--- src/rtl/hyperram_cmd_sched.sv ---
`default_nettype none
// ============================================================================
//  Module      : hyperram_cmd_sched
//  Description : Command scheduler for the HyperRAM register-read,
//                memory-read and memory-write sequencers. Arbitrates user
//                requests, builds the 48-bit CA word, pulses the selected
//                sequencer's start, muxes the shared pad from the current
//                owner, enforces CS# high time between transactions and
//                aborts a hung sequencer with a watchdog.
//  Revision    : 1.0  initial release
// ============================================================================
module hyperram_cmd_sched #(
    parameter int CSHI_CYC     = 2,
    parameter int TIMEOUT_CYC  = 64,
    parameter bit BURST_LINEAR = 1'b1
) (
    input  logic        clk,
    input  logic        rst,
    input  logic        rdreg_req,
    input  logic        rdmem_req,
    input  logic        wrmem_req,
    input  logic [31:0] rdreg_addr,
    input  logic [31:0] rdmem_addr,
    input  logic [31:0] wrmem_addr,
    output logic        rdreg_ack,
    output logic        rdmem_ack,
    output logic        wrmem_ack,
    output logic [47:0] casig,
    output logic [2:0]  sub_start,
    input  logic [2:0]  sub_end,
    input  logic [2:0]  sub_oe,
    input  logic [2:0]  sub_oe_clk,
    input  logic [2:0]  sub_csn,
    input  logic [47:0] sub_datain,
    input  logic        wr_rwds_out,
    input  logic        wr_rwds_oe,
    output logic        pad_oe,
    output logic        pad_oe_clk,
    output logic        pad_csn,
    output logic [15:0] pad_datain,
    output logic        pad_rwds_out,
    output logic        pad_rwds_oe,
    output logic        sub_rst,
    output logic        busy,
    output logic        timeout_err,
    input  logic        err_clr
);

    typedef enum logic [2:0] {
        S_IDLE     = 3'd0,
        S_START    = 3'd1,
        S_WAIT_END = 3'd2,
        S_ABORT    = 3'd3,
        S_GAP      = 3'd4
    } state_t;

    typedef enum logic [1:0] {
        OWN_NONE  = 2'd0,
        OWN_RDREG = 2'd1,
        OWN_RDMEM = 2'd2,
        OWN_WRMEM = 2'd3
    } owner_t;

    // The watchdog counts the incremented value, so WAIT_END lasts
    // TIMEOUT_CYC-1 cycles and ABORT lands TIMEOUT_CYC cycles after START.
    localparam logic [7:0] WD_LAST  = 8'(TIMEOUT_CYC - 1);
    localparam logic [3:0] GAP_LAST = 4'(CSHI_CYC - 1);

    state_t      state;
    state_t      state_nxt;
    owner_t      owner;
    owner_t      grant;
    logic        rr_ptr;
    logic [7:0]  wd;
    logic [7:0]  wd_inc;
    logic [3:0]  gap;
    logic [2:0]  owner_onehot;
    logic        owner_req;
    logic        owner_end;
    logic [31:0] addr_sel;
    logic [47:0] ca_word;

    // Arbitration: rdreg first, then round-robin between the memory requesters
    always_comb begin
        grant = OWN_NONE;
        if (rdreg_req) begin
            grant = OWN_RDREG;
        end else if (rdmem_req && wrmem_req) begin
            grant = rr_ptr ? OWN_WRMEM : OWN_RDMEM;
        end else if (rdmem_req) begin
            grant = OWN_RDMEM;
        end else if (wrmem_req) begin
            grant = OWN_WRMEM;
        end
    end

    // CA word for the requester about to be granted
    always_comb begin
        addr_sel = 32'd0;
        case (grant)
            OWN_RDREG: addr_sel = rdreg_addr;
            OWN_RDMEM: addr_sel = rdmem_addr;
            OWN_WRMEM: addr_sel = wrmem_addr;
            default:   addr_sel = 32'd0;
        endcase
        ca_word = {(grant != OWN_WRMEM),
                   (grant == OWN_RDREG),
                   ((grant == OWN_RDREG) ? 1'b1 : BURST_LINEAR),
                   addr_sel[31:3],
                   13'd0,
                   addr_sel[2:0]};
    end

    // Owner decode into the {wrmem,rdmem,rdreg} bit order of the sub_* buses
    always_comb begin
        owner_onehot = 3'b000;
        case (owner)
            OWN_RDREG: owner_onehot = 3'b001;
            OWN_RDMEM: owner_onehot = 3'b010;
            OWN_WRMEM: owner_onehot = 3'b100;
            default:   owner_onehot = 3'b000;
        endcase
        owner_req = |(owner_onehot & {wrmem_req, rdmem_req, rdreg_req});
        owner_end = |(owner_onehot & sub_end);
        wd_inc    = wd + 8'd1;
    end

    // State register
    always_ff @(posedge clk or negedge rst) begin
        if (!rst) begin
            state <= S_IDLE;
        end else begin
            state <= state_nxt;
        end
    end

    // Next-state logic and per-state strobes
    always_comb begin
        state_nxt = state;
        sub_start = 3'b000;
        sub_rst   = 1'b0;
        case (state)
            S_IDLE: begin
                if (grant != OWN_NONE) begin
                    state_nxt = S_START;
                end
            end
            S_START: begin
                // A requester that let go before its ack is not served
                if (owner_req) begin
                    sub_start = owner_onehot;
                    state_nxt = S_WAIT_END;
                end else begin
                    state_nxt = S_IDLE;
                end
            end
            S_WAIT_END: begin
                if (owner_end) begin
                    state_nxt = S_GAP;
                end else if (wd_inc == WD_LAST) begin
                    state_nxt = S_ABORT;
                end
            end
            S_ABORT: begin
                sub_rst   = 1'b1;
                state_nxt = S_GAP;
            end
            S_GAP: begin
                if (gap == GAP_LAST) begin
                    state_nxt = S_IDLE;
                end
            end
            default: state_nxt = S_IDLE;
        endcase
    end

    assign rdreg_ack = sub_start[0];
    assign rdmem_ack = sub_start[1];
    assign wrmem_ack = sub_start[2];
    assign busy      = (state != S_IDLE);

    // Owner, CA word and round-robin pointer, all latched at grant
    always_ff @(posedge clk or negedge rst) begin
        if (!rst) begin
            owner  <= OWN_NONE;
            casig  <= 48'd0;
            rr_ptr <= 1'b0;
        end else begin
            case (state)
                S_IDLE: begin
                    owner <= grant;
                    if (grant != OWN_NONE) begin
                        casig <= ca_word;
                    end
                    if (grant == OWN_RDMEM) begin
                        rr_ptr <= 1'b1;
                    end else if (grant == OWN_WRMEM) begin
                        rr_ptr <= 1'b0;
                    end
                end
                S_START: begin
                    if (!owner_req) begin
                        owner <= OWN_NONE;
                    end
                end
                S_WAIT_END: begin
                    if (owner_end) begin
                        owner <= OWN_NONE;
                    end
                end
                S_ABORT: owner <= OWN_NONE;
                default: owner <= OWN_NONE;
            endcase
        end
    end

    // Watchdog and CS# high-time counters
    always_ff @(posedge clk or negedge rst) begin
        if (!rst) begin
            wd  <= 8'd0;
            gap <= 4'd0;
        end else begin
            case (state)
                S_START:    wd  <= 8'd0;
                S_WAIT_END: begin
                    wd  <= wd_inc;
                    gap <= 4'd0;
                end
                S_ABORT:    gap <= 4'd0;
                S_GAP:      gap <= gap + 4'd1;
                default: begin
                    wd  <= wd;
                    gap <= gap;
                end
            endcase
        end
    end

    // Sticky timeout flag; a pending abort beats a simultaneous clear
    always_ff @(posedge clk or negedge rst) begin
        if (!rst) begin
            timeout_err <= 1'b0;
        end else if (state == S_ABORT) begin
            timeout_err <= 1'b1;
        end else if (err_clr) begin
            timeout_err <= 1'b0;
        end
    end

    // Pad mux driven from the registered owner; no owner means idle pad
    always_comb begin
        pad_oe       = 1'b0;
        pad_oe_clk   = 1'b0;
        pad_csn      = 1'b1;
        pad_datain   = 16'd0;
        pad_rwds_out = 1'b0;
        pad_rwds_oe  = 1'b0;
        case (owner)
            OWN_RDREG: begin
                pad_oe     = sub_oe[0];
                pad_oe_clk = sub_oe_clk[0];
                pad_csn    = sub_csn[0];
                pad_datain = sub_datain[15:0];
            end
            OWN_RDMEM: begin
                pad_oe     = sub_oe[1];
                pad_oe_clk = sub_oe_clk[1];
                pad_csn    = sub_csn[1];
                pad_datain = sub_datain[31:16];
            end
            OWN_WRMEM: begin
                pad_oe       = sub_oe[2];
                pad_oe_clk   = sub_oe_clk[2];
                pad_csn      = sub_csn[2];
                pad_datain   = sub_datain[47:32];
                pad_rwds_out = wr_rwds_out;
                pad_rwds_oe  = wr_rwds_oe;
            end
            default: begin
                pad_csn = 1'b1;
            end
        endcase
    end

endmodule
`default_nettype wire

--- config.mk ---
export PLATFORM = asap7
export DESIGN_NAME = hyperram_cmd_sched
export DESIGN_NICKNAME = d
export VERILOG_FILES = /design/src/rtl/hyperram_cmd_sched.sv
export SDC_FILE = /design/constraint.sdc
export NUM_CORES = 1
export LEC_CHECK = 0
export BUFFER_PORTS_ARGS = -buffer_cell BUFx2_ASAP7_75t_R
export CAP_MARGIN = 20
export CORE_ASPECT_RATIO = 1.4
export CORE_MARGIN = 2
export CORE_UTILIZATION = 46
export CORNER = BC
export CTS_CLUSTER_DIAMETER = 30
export DETAILED_ROUTE_END_ITERATION = 6
export PLACE_DENSITY_LB_ADDON = 0.08
export SLEW_MARGIN = 20
export SYNTH_ARGS = -nofsm -noshare
export SYNTH_HDL_FRONTEND = slang
export SYNTH_SLANG_ARGS = --single-unit
--- constraint.sdc ---
# times in ps, capacitances in fF
create_clock -name clk -period 200 [get_ports clk]
set_input_delay 40 -clock clk [delete_from_list [all_inputs] [get_ports clk]]
set_output_delay 40 -clock clk [all_outputs]
set_load 5 [all_outputs]
==> qor.yml, run 1 <==
remaining_drc_errors: 0
endpoint_kind: "output port"
hp-class: "input port to asynchronous set/reset pin"
power_density_nw_per_um2: 39200
slew_viol_final: 0
fin_crit_ps: 233
vias: 4942
synthSimpleGateAreaFrac: 0.175
core.rowCount: 46
die_area_sq_um: 215
fin_nets: 844
rr_endpoint: "casig[40]"
fp.dieW_microns: 13.0
setup_viol: 28
grt_pass1_wl_microns: 2510
clockPowerShare: 0.084
yosysUniqueCellTypes: 30
port_buffers: 228
setup_slack_ps: -33.0
start_kind: "register"
place_congestion: 0.565
synth_comb_area_leader: "compound AO/OA/AOI/OAI gates"
violations: "setup timing"
wirelength_microns: 1710
rsz0062_at_grt: "true"
p_leak_nw: 40.2
first_iter_violations: 126
coreArea_sq_um: 111
synthArstFlopShare: 1.00
tritoncts: "done"
finalHoldViolCount: 0
maxSlewHeadroom: 0.704
fin_cells: 773
cp.arrival_ps: 193
ys_warn_count: 1
r2r-start: "state[2]"
routedWlPerCell_microns: 2.22
clock_latency_ps: 45
ys.flop_type: "DFFASRHQNx1"
clkTransAtPathRegs_ps: 22
swShare: 0.443
fp.dieH_microns: 16.6
dp_hpwl_microns: 1410
cts_made_buffers: 5
final_common_cell: "BUFx2"
path_max_fanout: 24
p_comb_frac: 0.660
tns_ps: -729
p_seq_frac: 0.256
final.period_utilization: 1.17
synthesis.area_sq_um: 52.0
avgSynthCellArea_sq_um: 0.133
grt_max_degree: 55
holdBufCountCts: 0
p_int_mw: 1.67
drive_gt1_frac: 0.545
fin_util: 0.691
grt_pass1_vias: 4822
syn_to_final_growth_pct: 47.0
synth_xor_area_frac: 0
finalPower_mw: 2.99
max-vdd-ir-drop_mv: 9.63
grt.overflow.total: 0
grt.total_usage: 0.0912
holdWs_ps: 3.89
avgViaCountPerCell: 6.39
cts_num_sinks: 54
fmaxAchievable_ghz: 4.29
synthesis.instances: 391
reg2reg_depth: 7
ff2ff_setup_slack_ps: 3
start_util: 0.470
root_buffer: "BUFx4"
worstMarginPinSlew_ps: 94.9
dp.cells: 753
required_ps: 160
first_pass_iters: 4
num_io_pins: 242
synth_compound_area_frac: 0.314
power.switching_mw: 1.33
final_cell_mix: "201 x BUFx2, 57 x INVx1, 54 x DFFASRHQNx1, 54 x TIEHIx1, 39 x BUFx3"
diodes: 0
status: "finished, violations left"
ys_seq_area_frac: 0.394
synth-seq-cells: 54
ant_nets: 0
path_class: "register to output port"
synth_fa_ha_area_frac: 0
cts_max_path_buffers: 2
htree_levels: 2
drv_cap: 0
finClkSkew_ps: 3.35
==> worst max-delay path by stage <==
stage / startpoint / to / slack, ps / cells past startpoint
CTS: owner[0] / pad_datain[2] / -31 / 5
finish: owner[0] / pad_datain[2] / -33 / 5
global route: owner[0] / pad_datain[10] / -39 / 5
detailed placement: state[0] / casig[41] / 12 / 6
floorplan: state[0] / sub_start[1] / -4 / 4
global placement: owner[0] / owner[1] / 14 / 6
==> critical path: stages, from the launching register on <==
cell,delay (ps)
DFFASRHQNx1,48
BUFx6f,21
AND2x2,21
AO21x1,15
AO22x1,19
BUFx3,17
==> state kept, by name, indices dropped and copies added (netlist names) <==
name	cells
casig	35
wd	8
gap	4
state	3
owner	2
rr_ptr	1
timeout_err	1
==> cell usage after synthesis, drive strengths merged, types with 7 or more instances <==
cell type | n | area [sq um]
AND2 | 25 | 2.19
AND3 | 10 | 0.875
AO21 | 32 | 2.80
AO22 | 21 | 2.76
AO222 | 29 | 5.07
BUF | 41 | 3.38
DFFASRHQN | 54 | 20.5
INV | 60 | 2.64
NAND2 | 36 | 3.21
NOR2 | 7 | 0.671
OA21 | 30 | 3.06
OR3 | 9 | 0.787
==> per-layer routing <==
metal,global-route usage,wire length (microns),vias up,share of wire
M1,-,-,1878,-
M2,0.156,494,2505,0.29
M3,0.166,754,425,0.44
M4,0.0854,336,130,0.20
M5,0.0458,128,4,0.075
M6,0,0,0,0
M7,0,0,-,0
==> layout make-up <==
type	instances	area (sq um)
timing repair buffer	258	20.7
tie	67	2.93
sequential	54	20.5
inverter	60	2.71
multi-input combinational	234	25.9
clock inverter	1	0.0875
fill	644	34.2
clock buffer	7	0.919
tap	92	2.68
==> cell families (layout without fill, tap and decap cells) <==
group,Yosys count,count (layout)
other cells,2,67
buf+inv,101,326
compound gates,134,134
simple gates,100,100
flops,54,54
==> repair_timing <==
| item | in CTS | in global routing |
|---|---|---|
| endpoints found under the setup margin | 28 | 48 |
| pin swaps | 3 | 2 |
| cloned | 0 | 2 |
| setup buffers | 6 | 4 |
| resized for setup | 46 | 11 |
==> power by group through the flow <==
stage	Sequential (mW)	Combinational, mW	Clock, mW
6_report	0.766	1.98	0.252
5_1_grt	0.776	2.05	0.265
4_1_cts	0.764	1.93	0.255
3_5_place_dp	0.773	1.84	0
3_3_place_gp	0.773	1.82	0
2_1_floorplan	0.772	1.39	0
==> metrics by stage <==
step / cell area, sq um / setup WS (ps)
6_report: 76.4 / -33.0
3_5_place_dp: 72.9 / 11.6
5_1_grt: 76.4 / -38.7
2_1_floorplan: 54.9 / -4.13
4_1_cts: 75.4 / -30.6
3_3_place_gp: 72.9 / 14.4
Note: power is estimated with default switching activity, not from simulation.
==> run 2, diff against run 1 <==
--- a/config.mk
+++ b/config.mk
@@ -7,7 +7,7 @@
 export LEC_CHECK = 0
 export BUFFER_PORTS_ARGS = -buffer_cell BUFx2_ASAP7_75t_R
 export CAP_MARGIN = 20
-export CORE_ASPECT_RATIO = 1.4
+export CORE_ASPECT_RATIO = 1.1
 export CORE_MARGIN = 2
 export CORE_UTILIZATION = 46
 export CORNER = BC
==> constraint.sdc (replaced) <==
# times in ps, capacitances in fF
create_clock -name clk -period 200 [get_ports clk]
set_input_delay 40 -clock clk [delete_from_list [all_inputs] [get_ports clk]]
set_output_delay 40 -clock clk [all_outputs]
set_load 2 [all_outputs]
==> run 2 against run 1 <==
  * Sequential cell count is the same
  * Utilization increased by 1.4 points
  * The run still ends with setup timing unresolved
  * Combinational power down 11%
  * Clock skew decreased by 0.38 ps
  * Count of clock-buffer cells in the layout increased by 1
==> qor.yml, run 2 (synthesis results as in run 1) <==
p_leak_nw: 40.3
dp_hpwl_microns: 1400
path_cells: "BUFx6f -> BUFx6f -> AND2x2 -> AO21x1 -> AO22x1 -> BUFx3"
wirelength_microns: 1700
setup_viol: 29
cp.arrival_ps: 189
clkTransAtPathRegs_ps: 21
path_buf_inv: 3
rsz0062_at_grt: "true"
largest_register_ffs: 35
rr_endpoint: "owner[1]"
p_comb_frac: 0.636
drv_cap: 0
holdWs_ps: 7.61
die_area_sq_um: 214
grt_pass1_vias: 4801
worstMarginPinSlew_ps: 91.7
grt_pass1_wl_microns: 2520
port_buffers: 228
core.rowCount: 40
first_iter_violations: 100
final.period_utilization: 1.14
finalPower_mw: 2.76
first_pass_iters: 4
multiInputGateArea_sq_um: 26.3
endpoint_kind: "output port"
cpPeakStageDelay_ps: 45
vias: 4912
tritoncts: "done"
ff_latch_area_sq_um: 20.5
cts_num_sinks: 54
clock_latency_ps: 44
fill_cells: 634
place_congestion: 0.588
diodes: 0
placed_cell_area_sq_um: 72.5
coreArea_sq_um: 108
final_cell_mix: "204 x BUFx2, 56 x INVx1, 54 x DFFASRHQNx1, 54 x TIEHIx1, 36 x BUFx3"
finalHoldViolCount: 0
start_util: 0.479
drive_gt1_frac: 0.544
start_kind: "register"
path_max_fanout: 6
cp_slowest_cell: "DFFASRHQNx1"
violations: "setup timing"
status: "finished, violations left"
routedWlPerCell_microns: 2.24
hp-class: "input port to register"
dp.cells: 741
post-place-ws_ps: 12.8
crit_family: "buffers and inverters"
p_seq_frac: 0.275
cts_max_path_buffers: 2
tns_ps: -652
fin_nets: 843
fp.dieW_microns: 14.1
crit_cells: 6
maxSlewHeadroom: 0.713
final_common_cell: "BUFx2"
p_int_mw: 1.69
grt.total_usage: 0.0913
path_class: "register to output port"
remaining_drc_errors: 0
grt.overflow.total: 0
clockPowerShare: 0.089
root_buffer: "BUFx4"
ff2ff_setup_slack_ps: -0.2
worstSetupStartpoint: "owner[0]"
top_register: "casig"
largestRegisters: "casig x35, wd x8, gap x4"
design_area_sq_um: 76.5
syn_to_final_growth_pct: 47.0
ant_nets: 0
fin_crit_ps: 229
cts_made_buffers: 5
finClkSkew_ps: 2.97
power.switching_mw: 1.07
cpMostUsedCell: "BUFx6f"
fmaxAchievable_ghz: 4.37
grt_max_degree: 38
fp.dieH_microns: 15.2
swShare: 0.387
avgViaCountPerCell: 6.46
num_io_pins: 242
slew_viol_final: 0
crit_end: "pad_datain[14]"
fin_util: 0.705
reg2reg_depth: 7
max-vdd-ir-drop_mv: 14.3
setup_slack_ps: -28.9
power_density_nw_per_um2: 36100
htree_levels: 2
r2r-start: "owner[0]"
fin_cells: 760
required_ps: 160
## run 2: changes by cell type in the layout (fill, tap and decap cells not counted), moves of 3 or more
| cell | change |
|---|---|
| BUFx2 | +3 |
| BUFx3 | -3 |
| AND2x2 | -4 |
| AND2x4 | +4 |
| INVx2 | +3 |
## run 2: worst min-delay path by stage
stage / from / endpoint / slack (ps) / cells past startpoint
after floorplan: rst / casig[0] / 23 / 0
after global placement: casig[45] / casig[45] / 37 / 1
after detailed placement: casig[45] / casig[45] / 38 / 1
after CTS: rst / casig[45] / 1 / 1
after global routing: wrmem_addr[27] / casig[40] / 6 / 2
final: wrmem_addr[27] / casig[40] / 8 / 2
## run 2: power by group through the flow
stage               Combinational (mW)  Sequential (mW)  Clock [mW]
finish                            1.76            0.760       0.245
global route                      1.84            0.770       0.260
detailed placement                1.58            0.775           0
global placement                  1.56            0.774           0
CTS                               1.63            0.763       0.249
floorplan                         1.13            0.772           0
## run 2: timing repair
action                     4_1_cts  5_1_grt
setup buffers                    5        2
setup endpoints to repair       28       36
pin swaps                        2        7
hold endpoints to repair         0        2
hold buffers                     0        1
gates resized for setup         13       49
gates cloned                     0        3
## run 2: area by class of cell
type	count	area share
repair buffers	257	0.272
well taps	80	0.0305
inverters	60	0.0351
multi-input cells	234	0.344
flip-flops and latches	54	0.268
clock buffers	8	0.0130
tie cells	67	0.0383
## run 2: layer usage
metal	wire length (microns)	vias up	global-route usage
M1	-	1876	-
M2	521	2464	0.165
M3	709	453	0.166
M4	351	119	0.0862
M5	117	0	0.0376
M6	0	0	0
M7	0	-	0
## run 2: worst reg2reg max path, delay by kind of cell, from the launching register on
kind | cells | stage delay (ps)
AOI/OAI and AO/OA | 2 | 51
buffers and inverters | 3 | 49
DFF | 1 | 45
and+or+nand+nor | 2 | 54
